[config.mk]
export PLATFORM = ihp-sg13g2
export DESIGN_NAME = mc_ctrl
export DESIGN_NICKNAME = d
export VERILOG_FILES = /design/src/rtl/mc_ctrl_pkg.sv /design/src/rtl/mc_ctrl_timeout.sv /design/src/rtl/mc_ctrl.sv
export SDC_FILE = /design/constraint.sdc
export NUM_CORES = 1
export LEC_CHECK = 0
export CAP_MARGIN = 30
export CORE_AREA = 22 22 116 119
export CTS_CLUSTER_DIAMETER = 50
export DETAILED_ROUTE_END_ITERATION = 7
export DIE_AREA = 0 0 138 141
export DONT_BUFFER_PORTS = 1
export PLACE_DENSITY = 0.47
export RECOVER_POWER = 25
export SYNTH_ARGS = -nofsm -noshare
export SYNTH_HDL_FRONTEND = slang
export SYNTH_SLANG_ARGS = --single-unit
[constraint.sdc]
create_clock -name clk -period 1.83 [get_ports clk]
set_clock_uncertainty 0.2 [all_clocks]
set_input_delay 0 -clock clk [delete_from_list [all_inputs] [get_ports clk]]
set_output_delay 0 -clock clk [all_outputs]
set_load 0.01 [all_outputs]
[src/rtl/mc_ctrl_pkg.sv]
// mc_ctrl_pkg: state encodings, select codes, opcodes and decode helpers for the multi-cycle controller
package mc_ctrl_pkg;

    typedef enum logic [3:0] {
        S_FETCH    = 4'd0,
        S_DECODE   = 4'd1,
        S_EXEC_R   = 4'd2,
        S_EXEC_I   = 4'd3,
        S_BRANCH   = 4'd4,
        S_JUMP     = 4'd5,
        S_MEM_ADDR = 4'd6,
        S_MEM_RD   = 4'd7,
        S_MEM_WR   = 4'd8,
        S_WB_ALU   = 4'd9,
        S_WB_MEM   = 4'd10,
        S_TRAP     = 4'd11
    } st_t;

    localparam logic [1:0] B_RT = 2'd0, B_FOUR = 2'd1, B_IMM = 2'd2, B_SHIMM = 2'd3;
    localparam logic [1:0] PC_ALU = 2'd0, PC_ALUOUT = 2'd1, PC_JUMP = 2'd2;

    localparam logic [5:0] OP_RTYPE = 6'h00, OP_REGIMM = 6'h01, OP_J = 6'h02;
    localparam logic [5:0] OP_BEQ = 6'h04, OP_BNE = 6'h05, OP_BLEZ = 6'h06, OP_BGTZ = 6'h07;
    localparam logic [5:0] OP_ADDIU = 6'h09, OP_SLTI = 6'h0A, OP_SLTIU = 6'h0B, OP_ANDI = 6'h0C;
    localparam logic [5:0] OP_ORI = 6'h0D, OP_XORI = 6'h0E, OP_LUI = 6'h0F;
    localparam logic [5:0] OP_LW = 6'h23, OP_SW = 6'h2B;
    localparam logic [5:0] FN_JR = 6'h08;

    typedef struct packed {
        logic       pc_we;
        logic [1:0] pc_src;
        logic       iord;
        logic       mem_req;
        logic       mem_we;
        logic       alu_src_a;
        logic [1:0] alu_src_b;
        logic       alu_mode;
        logic       reg_we;
        logic       reg_dst;
        logic       mem_to_reg;
        logic       trap;
    } ctl_t;

    function automatic st_t decode_op(logic [5:0] op);
        case (op)
            OP_RTYPE:                                               return S_EXEC_R;
            OP_LW, OP_SW:                                           return S_MEM_ADDR;
            OP_ADDIU, OP_ANDI, OP_ORI, OP_XORI, OP_SLTI, OP_SLTIU, OP_LUI: return S_EXEC_I;
            OP_BEQ, OP_BNE, OP_BLEZ, OP_BGTZ, OP_REGIMM:            return S_BRANCH;
            OP_J:                                                   return S_JUMP;
            default:                                                return S_TRAP;
        endcase
    endfunction

    // rt marks an R-type instruction: selects rd in WB_ALU and the JR path in JUMP
    function automatic ctl_t moore(st_t s, logic rt);
        ctl_t c;
        c = '0;
        case (s)
            S_FETCH:    begin c.mem_req = 1'b1; c.alu_src_b = B_FOUR; end
            S_DECODE:   c.alu_src_b = B_SHIMM;
            S_EXEC_R:   begin c.alu_src_a = 1'b1; c.alu_src_b = B_RT; c.alu_mode = 1'b1; end
            S_EXEC_I:   begin c.alu_src_a = 1'b1; c.alu_src_b = B_IMM; c.alu_mode = 1'b1; end
            S_BRANCH:   begin c.alu_src_a = 1'b1; c.alu_src_b = B_RT; c.alu_mode = 1'b1; c.pc_src = PC_ALUOUT; end
            S_JUMP:     begin c.pc_we = 1'b1; c.pc_src = rt ? PC_ALU : PC_JUMP; c.alu_src_a = rt; end
            S_MEM_ADDR: begin c.alu_src_a = 1'b1; c.alu_src_b = B_IMM; end
            S_MEM_RD:   begin c.mem_req = 1'b1; c.iord = 1'b1; end
            S_MEM_WR:   begin c.mem_req = 1'b1; c.iord = 1'b1; c.mem_we = 1'b1; end
            S_WB_ALU:   begin c.reg_we = 1'b1; c.reg_dst = rt; end
            S_WB_MEM:   begin c.reg_we = 1'b1; c.mem_to_reg = 1'b1; end
            S_TRAP:     c.trap = 1'b1;
            default:    c = '0;
        endcase
        return c;
    endfunction

endpackage

[src/rtl/mc_ctrl_timeout.sv]
// mc_timeout: memory wait counter that flags the last allowed wait cycle
module mc_timeout #(
    parameter int MEM_TIMEOUT = 255,
    parameter int TO_W        = 8
) (
    input  logic clk,
    input  logic rst_n,
    input  logic i_clr,
    input  logic i_en,
    output logic o_expired
);
    logic [TO_W-1:0] r_cnt;

    always_ff @(posedge clk or negedge rst_n) begin
        if (!rst_n)
            r_cnt <= '0;
        else if (i_clr)
            r_cnt <= '0;
        else if (i_en)
            r_cnt <= r_cnt + 1'b1;
    end

    assign o_expired = r_cnt == TO_W'(MEM_TIMEOUT - 1);
endmodule

[src/rtl/mc_ctrl.sv]
// mc_ctrl: multi-cycle MIPS control FSM sequencing fetch, decode, execute, memory and writeback
import mc_ctrl_pkg::*;

module mc_ctrl #(
    parameter int MEM_TIMEOUT = 255,
    parameter int TO_W        = 8
) (
    input  logic       clk,
    input  logic       rst_n,
    input  logic [5:0] i_opcode,
    input  logic [5:0] i_funct,
    input  logic       i_mem_ack,
    input  logic       i_br_cond,
    output logic       o_pc_we,
    output logic [1:0] o_pc_src,
    output logic       o_ir_we,
    output logic       o_iord,
    output logic       o_mem_req,
    output logic       o_mem_we,
    output logic       o_alu_src_a,
    output logic [1:0] o_alu_src_b,
    output logic       o_alu_mode,
    output logic       o_reg_we,
    output logic       o_reg_dst,
    output logic       o_mem_to_reg,
    output logic       o_trap,
    output logic [3:0] o_state
);
    st_t  r_state, w_next;
    ctl_t r_ctl;
    logic r_rtype, w_rtype;
    logic w_ack, w_exp, w_to, w_clr;

    // ack only counts while a request is actually on the bus
    assign w_ack = i_mem_ack & r_ctl.mem_req;
    assign w_to  = r_ctl.mem_req & ~i_mem_ack & w_exp;
    assign w_clr = ~r_ctl.mem_req | i_mem_ack;

    mc_timeout #(.MEM_TIMEOUT(MEM_TIMEOUT), .TO_W(TO_W)) u_timeout (
        .clk       (clk),
        .rst_n     (rst_n),
        .i_clr     (w_clr),
        .i_en      (r_ctl.mem_req),
        .o_expired (w_exp)
    );

    always_comb begin
        w_next  = r_state;
        w_rtype = r_rtype;
        case (r_state)
            S_FETCH:    w_next = w_ack ? S_DECODE : w_to ? S_TRAP : S_FETCH;
            S_DECODE:   begin w_next = decode_op(i_opcode); w_rtype = i_opcode == OP_RTYPE; end
            S_EXEC_R:   w_next = i_funct == FN_JR ? S_JUMP : S_WB_ALU;
            S_EXEC_I:   w_next = S_WB_ALU;
            S_MEM_ADDR: w_next = i_opcode == OP_LW ? S_MEM_RD : S_MEM_WR;
            S_MEM_RD:   w_next = w_ack ? S_WB_MEM : w_to ? S_TRAP : S_MEM_RD;
            S_MEM_WR:   w_next = w_ack ? S_FETCH : w_to ? S_TRAP : S_MEM_WR;
            S_TRAP:     w_next = S_TRAP;
            default:    w_next = S_FETCH;
        endcase
    end

    // outputs are registered from the next state so reset holds them all at 0
    always_ff @(posedge clk or negedge rst_n) begin
        if (!rst_n) begin
            r_state <= S_FETCH;
            r_rtype <= 1'b0;
            r_ctl   <= '0;
        end else begin
            r_state <= w_next;
            r_rtype <= w_rtype;
            r_ctl   <= moore(w_next, w_rtype);
        end
    end

    assign o_ir_we      = (r_state == S_FETCH) & w_ack;
    assign o_pc_we      = r_ctl.pc_we | o_ir_we | ((r_state == S_BRANCH) & i_br_cond);
    assign o_pc_src     = r_ctl.pc_src;
    assign o_iord       = r_ctl.iord;
    assign o_mem_req    = r_ctl.mem_req;
    assign o_mem_we     = r_ctl.mem_we;
    assign o_alu_src_a  = r_ctl.alu_src_a;
    assign o_alu_src_b  = r_ctl.alu_src_b;
    assign o_alu_mode   = r_ctl.alu_mode;
    assign o_reg_we     = r_ctl.reg_we;
    assign o_reg_dst    = r_ctl.reg_dst;
    assign o_mem_to_reg = r_ctl.mem_to_reg;
    assign o_trap       = r_ctl.trap;
    assign o_state      = r_state;
endmodule

**Word-level counts from Yosys, hierarchy flattened**

Memory sizes are Yosys's and may differ from the RTL's.
Cells that the tools add are included.

- Register bits: 27
- Memories kept: 1
- Input port bits: 16
- Memory bits (read-only): 256
- Logic and storage cells: 84

Memory list:

| name | words | width | read ports | clocked after Yosys merged registers in | write ports | line | source |
|---|---|---|---|---|---|---|---|
| (name not given) | 64 | 4 | 1 | 0 | 0 | mc_ctrl_pkg.sv:45 | `case (op)` |

- Eq/ne operators: 22
- Reduce and logical (&&, ||, !) cells: 10
- Add/sub/neg operators: 1
- Multiplexer cells: 25
- Bitwise gates (word level): 10

Operators by type and width:

| cell | number |
|---|---|
| $pmux W4 S8 | 1 |
| $eq A4 B3 Y1 const B | 7 |
| $mux W4 | 7 |
| $eq A4 B4 Y1 const B | 6 |
| $eq A4 B2 Y1 const B | 4 |
| $mux W8 | 2 |
| $mux W1 | 10 |
| $add A8 B1 Y8 const B | 1 |
| $eq A4 B1 Y1 const B | 2 |
| $eq A8 B8 Y1 const B | 1 |
| $logic_not A4 Y1 | 2 |
| $eq A6 B4 Y1 const B | 1 |
| $eq A6 B6 Y1 const B | 1 |
| $logic_not A6 Y1 | 1 |
| $pmux W2 S3 | 1 |
| $reduce_or A2 Y1 | 3 |
| $reduce_or A3 Y1 | 2 |
| $and A1 B1 Y1 | 5 |
| $mux W2 | 2 |
| $pmux W2 S2 | 1 |
| $reduce_or A4 Y1 | 1 |
| $or A1 B1 Y1 | 3 |
| $not A1 Y1 | 2 |
| $pmux W1 S2 | 1 |
| $reduce_bool A2 Y1 | 1 |

**Logic depth before layout (Yosys ltp)**

Gate-level depths: netlist of run 1.

- Depth in word-level cells: 9
- Gate-level depth with buffers: 9
- Depth with buffers taken out: 7

**Hierarchy**

Synthesis of run 1 repeated with hierarchy kept, for this count alone.

- Cells, all modules: 172
- Area total of the unflattened synthesis: 2696.2 um^2

By module, submodules not included:

| module | cells an instance | sequential area each (um^2) | area an instance (um^2) | instances |
|---|---|---|---|---|
| mc_ctrl | 133 | 930.8 | 1997.6 | 1 |
| mc_timeout | 39 | 391.9 | 698.5 | 1 |

**Worst setup path before layout of run 1**

No wires, ideal clock.

- Kind: flip-flop to flip-flop
- Start point: reg r_ctl, in the netlist o_mem_req
- End point: reg r_ctl, in the netlist o_alu_mode
- Stages on the path, launching flop included: 9
- Setup slack: 386 ps
- Setup time: 122 ps
- Arrival: 1122 ps
- Cells stage by stage: dfrbpq_1 > nand2b_1 > buf_8 > or4_1 > a22oi_1 > and3_1 > buf_2 > nand4_1 > nand3_1

- Cells in the longest elaborated chain, start to end: 8

RTL lines:

| item | line | source |
|---|---|---|
| start: declaration | mc_ctrl.sv:30 | `ctl_t r_ctl;` |
| start signal: assignment | mc_ctrl.sv:72 | `r_ctl <= moore(w_next, w_rtype);` |
| $and A1 B1 Y1 (2 in a row) | mc_ctrl.sv:36 | `assign w_to = r_ctl.mem_req & ~i_mem_ack & w_exp;` |
| $mux W2 (tied with other cells) | mc_ctrl.sv:57 | `S_MEM_WR: w_next = w_ack ? S_FETCH : w_to ? S_TRAP : S_MEM_WR;` |
| $mux W4 (on tied branches) | mc_ctrl.sv:57, mc_ctrl.sv:51, mc_ctrl.sv:56 |  |
| $pmux W4 S8 * | mc_ctrl.sv:50 | `case (r_state)` |
| $eq A4 B3 Y1 or $eq A4 B2 Y1 (tied branches) | mc_ctrl_pkg.sv:59 | `case (s)` |
| $reduce_or A3 Y1 (no source line) * | -- |  |
| $mux W1 * | mc_ctrl_pkg.sv:59 |  |

Mark *: on every way between the ends. The rest lies on a longest branch, timed or not.
A chain may end at the register's enable or synchronous reset.

**Final worst setup path of run 1**

- Start point: reg r_state[0] (netlist: o_state[0])
- End point: reg r_ctl, in the netlist o_iord

- Cells in the longest elaborated chain, start to end: 5

RTL lines:

| item | line | source |
|---|---|---|
| start: declaration | mc_ctrl.sv:29 | `st_t r_state, w_next;` |
| start signal: assignment | mc_ctrl.sv:70 | `r_state <= w_next;` |
| $eq A4 B4 Y1 (tied with other cells) | mc_ctrl.sv:50 |  |
| $pmux W4 S8 * | mc_ctrl.sv:50 |  |
| named net w_next[0] | mc_ctrl.sv:29 |  |
| $eq A4 B4 Y1 or $eq A4 B3 Y1 (tied branches) | mc_ctrl_pkg.sv:59 |  |
| $reduce_or A2 Y1 (no source line) * | -- |  |
| $mux W1 * | mc_ctrl_pkg.sv:59 |  |

Mark *: on every way through the listed nets, which the timed path passes. The rest lies on a longest branch.

==> results.yml, run 1 <==
clock_tree:
  cts-resized-gates: 0
  root_buffer: "buf_4"
  clk_pin_slew_worst_paths_ns: 0.05
  cts_made_buffers: 5
  clkLatencyLatePin_ns: 0.20
  cts_max_path_buffers: 2
  htree_levels: 2
  cts.sink_count: 27
  cts_tree: "built"
timing:
  worst_slack_ns: 0.108
  max_slew_margin: 0.873
  drv_fanout: 0
  rsz0062_at_grt: "false"
  setup_tns_ns: 0
  worst_pin_slew_ns: 0.319
  slew_viol_final: 0
  fin_crit_ns: 1.72
  fmax_mhz: 581
  finalHoldViolations: 0
  setup_violations: 0
  fin_crit_sh: 0.941
cells_and_area:
  mostFrequentLayoutCells: "dfrbpq_1, nor2_1, dlygate4sd3_1"
  area_delta_synth_final_pct: 11.7
  drive_gt1_frac: 0.0495
  top_register: "u_timeout.r_cnt"
  final_common_cell: "dfrbpq_1"
  largest_register_ff_count: 8
  final_cells: 182
  n_antenna_cell: 0
  nNetsFinal: 199
critical_path:
  cp_max_fo: 8
  worstPathRequired_ns: 1.70
  criticalPathCategory: "reg2reg"
  cp-end-kind: "flip-flop"
  start_kind: "flip-flop"
  cp.arrival_ns: 1.59
drt:
  routed_wirelength_um: 5350
  drc_errors: 0
  drt_iter0_markers: 43
  via_per_inst: 6.32
  via_count: 1150
  dr.pass1.iters: 4
  ant_nets: 0
  routedWlPerCell_um: 29.4
pwr:
  powerDensity_mw_per_mm2: 627
  vdd_ir_drop_max_v: 0.00370
  p_leak_uw: 0.381
global_route:
  grt_pass1_vias: 1233
  grt_pass1_wl_um: 8230
  antenna_found_initial: 0
  grt-ovfl-total: 0
  grt_max_degree: 28
  grt_use_total: 0.0391
floorplan:
  fp.dieH_um: 141
  ios: 35
  die-area_sq_mm: 0.0195
  rows: 25
  die_x_um: 138
  start_util: 0.293
  tap_cells: 0
  design.core.area_sq_mm: 0.00885
synthesis:
  synth.net_count: 173
  synth_cell_types: 29
  synth-seq-area-share: 0.510
  synth_seq_cells: 27
  syn_area_sq_mm: 0.00259
  syn_inst: 157
  ys_warn_count: 1
  avgSynthCellArea_sq_um: 16.5
placed_design:
  post-place-ws_ns: 0.134
  numPlacedInstances: 154
  place_congestion: 0.522
  io_buffers: 0
  hpwl_um: 4030
worst_hold_path:
  hold_path.class: "in2reg"
run_status:
  status: "complete, no violations"
flow_run:
  max_cap_violations: 0
## synthesized netlist by cell type (all sizes together)
library cell / count / area share
nand2: 9 / 0.025
nand4: 6 / 0.025
a22oi: 3 / 0.013
inv: 11 / 0.023
nor3: 9 / 0.034
a221oi: 2 / 0.011
nand2b: 6 / 0.021
xor2: 5 / 0.028
or2: 3 / 0.011
dfrbpq: 27 / 0.51
and3: 4 / 0.020
or4: 1 / 0.0056
a21o: 3 / 0.015
nor4: 5 / 0.025
xnor2: 3 / 0.017
nand3b: 3 / 0.015
nor2: 19 / 0.053
and2: 5 / 0.017
nand3: 9 / 0.031
buf: 9 / 0.048
o21ai: 7 / 0.024
a21oi: 5 / 0.017
nor2b: 3 / 0.010
## per-stage QoR
stage          power, uW  hold slack [ns]   util  instance area (sq um)
5_1_grt             1920           0.0151  0.328                   2900
3_5_place_dp        1530          -0.0798  0.285                   2520
3_3_place_gp        1540          -0.0792  0.285                   2520
6_report            1820          0.00664  0.328                   2900
4_1_cts             1820          0.00217  0.323                   2860
2_1_floorplan       1450           -0.103      -                   2590
## timing repair
action	in CTS	in global routing
setup buffers	0	2
hold endpoints to repair	48	0
hold buffers	16	0
endpoints found under the setup margin	0	2
## path summary, 6_finish.rpt
check	from	to	slack, ns	cells after the start
max in group asynchronous	rst_n	o_alu_mode	0.75	3
min reg2reg	u_timeout.r_cnt[7]	u_timeout.r_cnt[7]	0.14	2
max	o_state[0]	o_iord	0.11	7
min in group asynchronous	rst_n	u_timeout.r_cnt[3]	0.12	1
max reg2reg	o_state[0]	o_iord	0.11	7
min	i_opcode[2]	o_trap	0.007	4
## cells by family after synthesis
group,share of synthesized area
buffers and inverters,0.0706
AOI/OAI and AO/OA,0.0804
xor gates and xnor gates,0.0448
DFF,0.510
and+or+nand+nor,0.294
## layout make-up
type                            instances  area, sq um
Multi-Input combinational cell        110         1090
Sequential cell                        27         1320
Clock buffer                            5         72.6
Timing Repair Buffer                   28          350
Clock inverter                          1         5.44
Fill cell                             591         5950
Inverter                               11         59.9
## routing by layer
| layer | part of all wire | wire [um] | track usage | vias to the layer above |
|---|---|---|---|---|
| Metal1 | - | - | - | 607 |
| Metal2 | 0.58 | 3080 | 0.102 | 529 |
| Metal3 | 0.42 | 2240 | 0.0599 | 14 |
| Metal5 | 0 | 0 | 0 | - |
| Metal4 | 0.0054 | 29 | 0 | 0 |
## critical path, stage by stage, from the launching register on
cell and delay [ns]:
dfrbpq_1 0.26, buf_2 0.18, nor4_1 0.09, a221oi_1 0.19, and3_1 0.25, inv_1 0.09
nor3_1 0.21, nand2b_1 0.13
## where the power goes
group	internal (uW)	switching [uW]	total [uW]
registers	977	90.6	1070
logic	227	295	521
clock network	103	126	230
total	1310	512	1820
Power figures use the tool's default switching activity.
==> run 2: changes to the inputs <==
Settings changed: BUFFER_PORTS_ARGS set to -buffer_cell sg13g2_buf_2, DONT_BUFFER_PORTS 1 to unset, PLACE_DENSITY 0.47 to unset, PLACE_DENSITY_LB_ADDON set to 0.05.
==> run 2 against run 1 <==
Compared with the run above:
- non-clock buffer count rose by 29
- global-route usage rose by 0.083 points
- count of clock-buffer cells in the layout did not move
- critical path type unchanged
- critical endpoint is now o_reg_dst
- largest power group unchanged
==> results.yml, run 2 (synthesized netlist as in run 1, its figures left out) <==
run_status:
  status: "complete, no violations"
worst_hold_path:
  hold_path.class: "in2reg"
  holdPathStages: 5
  worstHoldStart: "i_opcode[3]"
  hold_path_end: "o_state[3]"
timing:
  setup_tns_ns: 0
  finalHoldViolations: 0
  fin_crit_sh: 0.930
  whs_ns: 0.00636
  fin_crit_ns: 1.70
  slew_viol_final: 0
  worst_pin_slew_ns: 0.343
  max_slew_margin: 0.863
  rsz0062_at_grt: "false"
  fmax_mhz: 588
  drv_fanout: 0
  setup_violations: 0
clock_tree:
  clk_pin_slew_worst_paths_ns: 0.05
  root_buffer: "buf_4"
  htree_levels: 2
  cts.sink_count: 27
  cts_max_path_buffers: 2
  cts-resized-gates: 0
  cts_made_buffers: 5
  cts_tree: "built"
  clkLatencyLatePin_ns: 0.20
floorplan:
  die-area_sq_mm: 0.0195
  start_util: 0.293
  rows: 25
  design.core.area_sq_mm: 0.00885
  die_x_um: 138
  ios: 35
  fp.dieH_um: 141
  tap_cells: 0
critical_path:
  cp_max_fo: 8
  criticalPathCategory: "reg2reg"
  r2r-start: "o_state[2]"
  cp.arrival_ns: 1.58
  worstPathRequired_ns: 1.71
  worstReg2RegEnd: "o_reg_dst"
  reg2reg_slack_ns: 0.13
  rr_worst_depth: 6
  start_kind: "flip-flop"
  cp-end-kind: "flip-flop"
global_route:
  grt_max_degree: 9
  grt_use_total: 0.0399
  grt-ovfl-total: 0
  antenna_found_initial: 0
  grt_pass1_vias: 1263
  grt_pass1_wl_um: 8400
drt:
  drt_iter0_markers: 48
  drc_errors: 0
  metal2_length_um: 3180
  via_count: 1223
  top_layer: "Metal4"
  routed_wirelength_um: 5460
  routedWlPerCell_um: 25.9
  dr.pass1.iters: 4
  wl_metal3_um: 2160
  metal4_length_um: 122
  ant_nets: 0
  via_per_inst: 5.80
pwr:
  pwr-share-comb: 0.316
  switchingPower_uw: 516
  intPower_uw: 1330
  seqPwrFrac: 0.562
  vdd_ir_drop_max_v: 0.00343
  p_leak_uw: 0.365
  swShare: 0.280
  p_clk_frac: 0.122
  powerDensity_mw_per_mm2: 592
cells_and_area:
  largest_register_ff_count: 8
  area_delta_synth_final_pct: 19.9
  mostFrequentLayoutCells: "dfrbpq_1, buf_1, buf_2"
  seqCellArea_sq_mm: 0.00132
  n_antenna_cell: 0
  final_common_cell: "dfrbpq_1"
  nNetsFinal: 228
  top_register: "u_timeout.r_cnt"
  multi_input_area_sq_mm: 0.00109
  drive_gt1_frac: 0.142
  fillCellCount: 608
placed_design:
  io_buffers: 34
  place_congestion: 0.496
  hpwl_um: 4460
flow_run:
  max_cap_violations: 0
run 2: changes by cell type in the layout (fill, tap and decap cells not counted), sizes merged:
| cell | before | now |
|---|---|---|
| dlygate4sd3 | 16 | 12 |
| buf | 17 | 50 |
run 2: per-stage QoR:
step,cell area [sq um],cells,total power [uW],utilization,setup WS (ns)
6_report,3110,211,1840,0.352,0.129
5_1_grt,3110,211,1960,0.352,0.00197
4_1_cts,3120,209,1880,0.353,0.0465
3_5_place_dp,2850,191,1630,0.322,0.221
3_3_place_gp,2850,191,1640,0.322,0.204
2_1_floorplan,2590,157,1450,-,0.386
run 2: routing by layer:
metal   up-vias  global-route usage
Metal1      664                   -
Metal2      543               0.110
Metal3       16              0.0566
Metal4        0                   0
Metal5        -                   0
run 2: timing repair:
action                                  CTS  global route
endpoints found under the hold margin    25             0
setup buffers                             0             2
hold buffers                             12             0
endpoints found under the setup margin    0             1
run 2: power by group through the flow:
stage / Clock (uW) / Sequential (uW) / Combinational, uW
2_1_floorplan: 0 / 1050 / 402
3_3_place_gp: 0 / 1050 / 589
3_5_place_dp: 0 / 1050 / 582
4_1_cts: 238 / 1040 / 607
5_1_grt: 255 / 1040 / 660
6_report: 225 / 1030 / 582
run 2: critical path, stage by stage, from the launching register on:
cell and delay, ns:
dfrbpq_1 0.24, nor2_1 0.14, and3_1 0.22, nand4_1 0.15
o21ai_1 0.12, and3_1 0.16, dlygate4sd3_1 0.35
run 2: cell type report:
type                            instances  area share
Sequential cell                        27       0.425
Multi-Input combinational cell        110       0.350
Timing Repair Buffer                   57       0.181
Clock buffer                            5      0.0233
Inverter                               11      0.0192
Clock inverter                          1     0.00175
run 2: worst max path at each step:
| stage | startpoint | to | cells after the start |
|---|---|---|---|
| floorplan | o_mem_req | o_alu_mode | 8 |
| global placement | o_state[3] | o_alu_src_b[1] | 7 |
| detailed placement | o_state[0] | o_alu_mode | 6 |
| CTS | o_state[2] | o_reg_dst | 6 |
| global route | o_state[2] | o_reg_dst | 6 |
| finish | o_state[2] | o_reg_dst | 6 |
==> run 3: changes to the inputs <==
--- a/config.mk
+++ b/config.mk
@@ -9,6 +9,6 @@
 export CAP_MARGIN = 30
-export CORE_AREA = 22 22 116 119
+export CORE_AREA = 22 22 112 124
 export CTS_CLUSTER_DIAMETER = 50
 export DETAILED_ROUTE_END_ITERATION = 7
-export DIE_AREA = 0 0 138 141
+export DIE_AREA = 0 0 134 146
 export PLACE_DENSITY_LB_ADDON = 0.05
--- a/constraint.sdc
+++ b/constraint.sdc
@@ -4,2 +4,2 @@
 set_output_delay 0 -clock clk [all_outputs]
-set_load 0.01 [all_outputs]
+set_load 0.1 [all_outputs]
==> run 3 against run 2 <==
Compared with the run above:
- highest routed layer unchanged
- critical endpoint unchanged
- count of clock-buffer cells in the layout stayed put
- maximum frequency up 2.4%
- sequential share of layout area fell by 0.63 points
==> results.yml, run 3 (synthesized netlist as in run 1, its figures left out) <==
floorplan:
  design.core.area_sq_mm: 0.00882
  die_x_um: 134
  start_util: 0.294
  rows: 26
  ios: 35
  tap_cells: 0
  die-area_sq_mm: 0.0196
  fp.dieH_um: 146
clock_tree:
  root_buffer: "buf_4"
  cts_tree: "built"
  cts_made_buffers: 5
  htree_levels: 2
  clk_pin_slew_worst_paths_ns: 0.05
  clkLatencyLatePin_ns: 0.20
  cts_max_path_buffers: 2
  cts.sink_count: 27
timing:
  fin_crit_sh: 0.908
  finalHoldViolations: 0
  whs_ns: 0.0679
  worst_slack_ns: 0.168
  slew_viol_final: 0
  setup_tns_ns: 0
  fin_crit_ns: 1.66
  fmax_mhz: 602
  worst_pin_slew_ns: 0.428
  drv_fanout: 0
  setup_violations: 0
  rsz0062_at_grt: "false"
  max_slew_margin: 0.829
global_route:
  grt_pass1_wl_um: 8990
  grt_pass1_vias: 1283
  grt_max_degree: 9
  antenna_found_initial: 0
  grt-ovfl-total: 0
  grt_use_total: 0.0424
drt:
  drt_iter0_markers: 53
  wl_metal3_um: 2420
  via_per_inst: 5.91
  routed_wirelength_um: 5820
  via_count: 1264
  dr.pass1.iters: 4
  ant_nets: 0
  top_layer: "Metal4"
  routedWlPerCell_um: 27.2
  metal4_length_um: 136
  drc_errors: 0
  metal2_length_um: 3260
critical_path:
  worstPathRequired_ns: 1.71
  start_kind: "flip-flop"
  cp-end-kind: "flip-flop"
  cp-startpoint: "o_state[0]"
  criticalPathCategory: "reg2reg"
  rr_worst_depth: 6
  worstReg2RegEnd: "o_reg_dst"
  cp_max_fo: 7
  reg2reg_slack_ns: 0.17
  r2r-start: "o_state[0]"
  cp.arrival_ns: 1.54
worst_hold_path:
  holdPathStages: 6
  hold_path_end: "o_state[3]"
  hold_path.class: "in2reg"
  worstHoldStart: "i_funct[4]"
placed_design:
  hpwl_um: 4500
  placed_area_sq_mm: 0.00287
  io_buffers: 34
  place_congestion: 0.498
  numPlacedInstances: 193
  post-place-ws_ns: 0.192
cells_and_area:
  n_antenna_cell: 0
  stdcell_area_sq_mm: 0.00316
  final_common_cell: "dfrbpq_1"
  mostFrequentLayoutCells: "dfrbpq_1, buf_1, buf_2"
  drive_gt1_frac: 0.159
  top_register: "u_timeout.r_cnt"
  final_cells: 214
  area_delta_synth_final_pct: 21.7
  nNetsFinal: 231
  largest_register_ff_count: 8
pwr:
  vdd_ir_drop_max_v: 0.00558
  p_leak_uw: 0.365
  powerDensity_mw_per_mm2: 710
flow_run:
  max_cap_violations: 0
run_status:
  status: "complete, no violations"
[run 3: cell count changes in the layout (fill, tap and decap cells not counted)]
cell           before  now
nor4_1              4    3
buf_2              22   23
buf_1              23   24
nor2_1             19   18
dlygate4sd3_1      12   13
nor4_2              1    2
and3_2              0    1
nor2_2              0    1
and3_1              4    3
[run 3: worst max-delay path by stage]
stage	slack, ns	cells after the start	end
after floorplan	0.05	8	o_alu_mode
after global placement	0.16	6	o_pc_src[1]
after detailed placement	0.19	6	o_alu_mode
after CTS	0.03	6	o_reg_dst
after global routing	0.02	6	o_alu_mode
final	0.17	6	o_reg_dst
[run 3: area by class of cell]
cell class	instances	area [sq um]
clock buffer	5	72.6
clock inverter	1	5.44
fill	591	5660
inverter	11	59.9
multi-input combinational	110	1100
sequential	27	1320
timing repair buffer	60	595
[run 3: layer usage]
metal | up-vias | GRT usage
Metal1 | 674 | -
Metal3 | 29 | 0.0634
Metal4 | 0 | 0
Metal5 | - | 0
Metal2 | 561 | 0.112
[run 3: repair_timing]
item,4_1_cts,5_1_grt
endpoints found under the hold margin,22,0
hold buffers,13,0
resized for setup,0,2
setup buffers,0,2
setup endpoints to repair,0,2
[run 3: stage by stage]
stage	total power, uW	utilization
4_1_cts	2270	0.358
5_1_grt	2360	0.358
2_1_floorplan	1820	-
3_3_place_gp	2020	0.326
6_report	2240	0.358
3_5_place_dp	2010	0.326
[run 3: critical path, cell delays in order, from the launching register on]
cell           delay, ns
dfrbpq_1            0.26
buf_1               0.14
and3_2              0.20
nand4_1             0.14
o21ai_1             0.10
and3_1              0.15
dlygate4sd3_1       0.36
[run 3: where the power goes]
| group | switching (uW) | internal (uW) |
|---|---|---|
| clock network | 127 | 103 |
| registers | 61.0 | 976 |
| logic | 714 | 263 |
| total | 902 | 1340 |
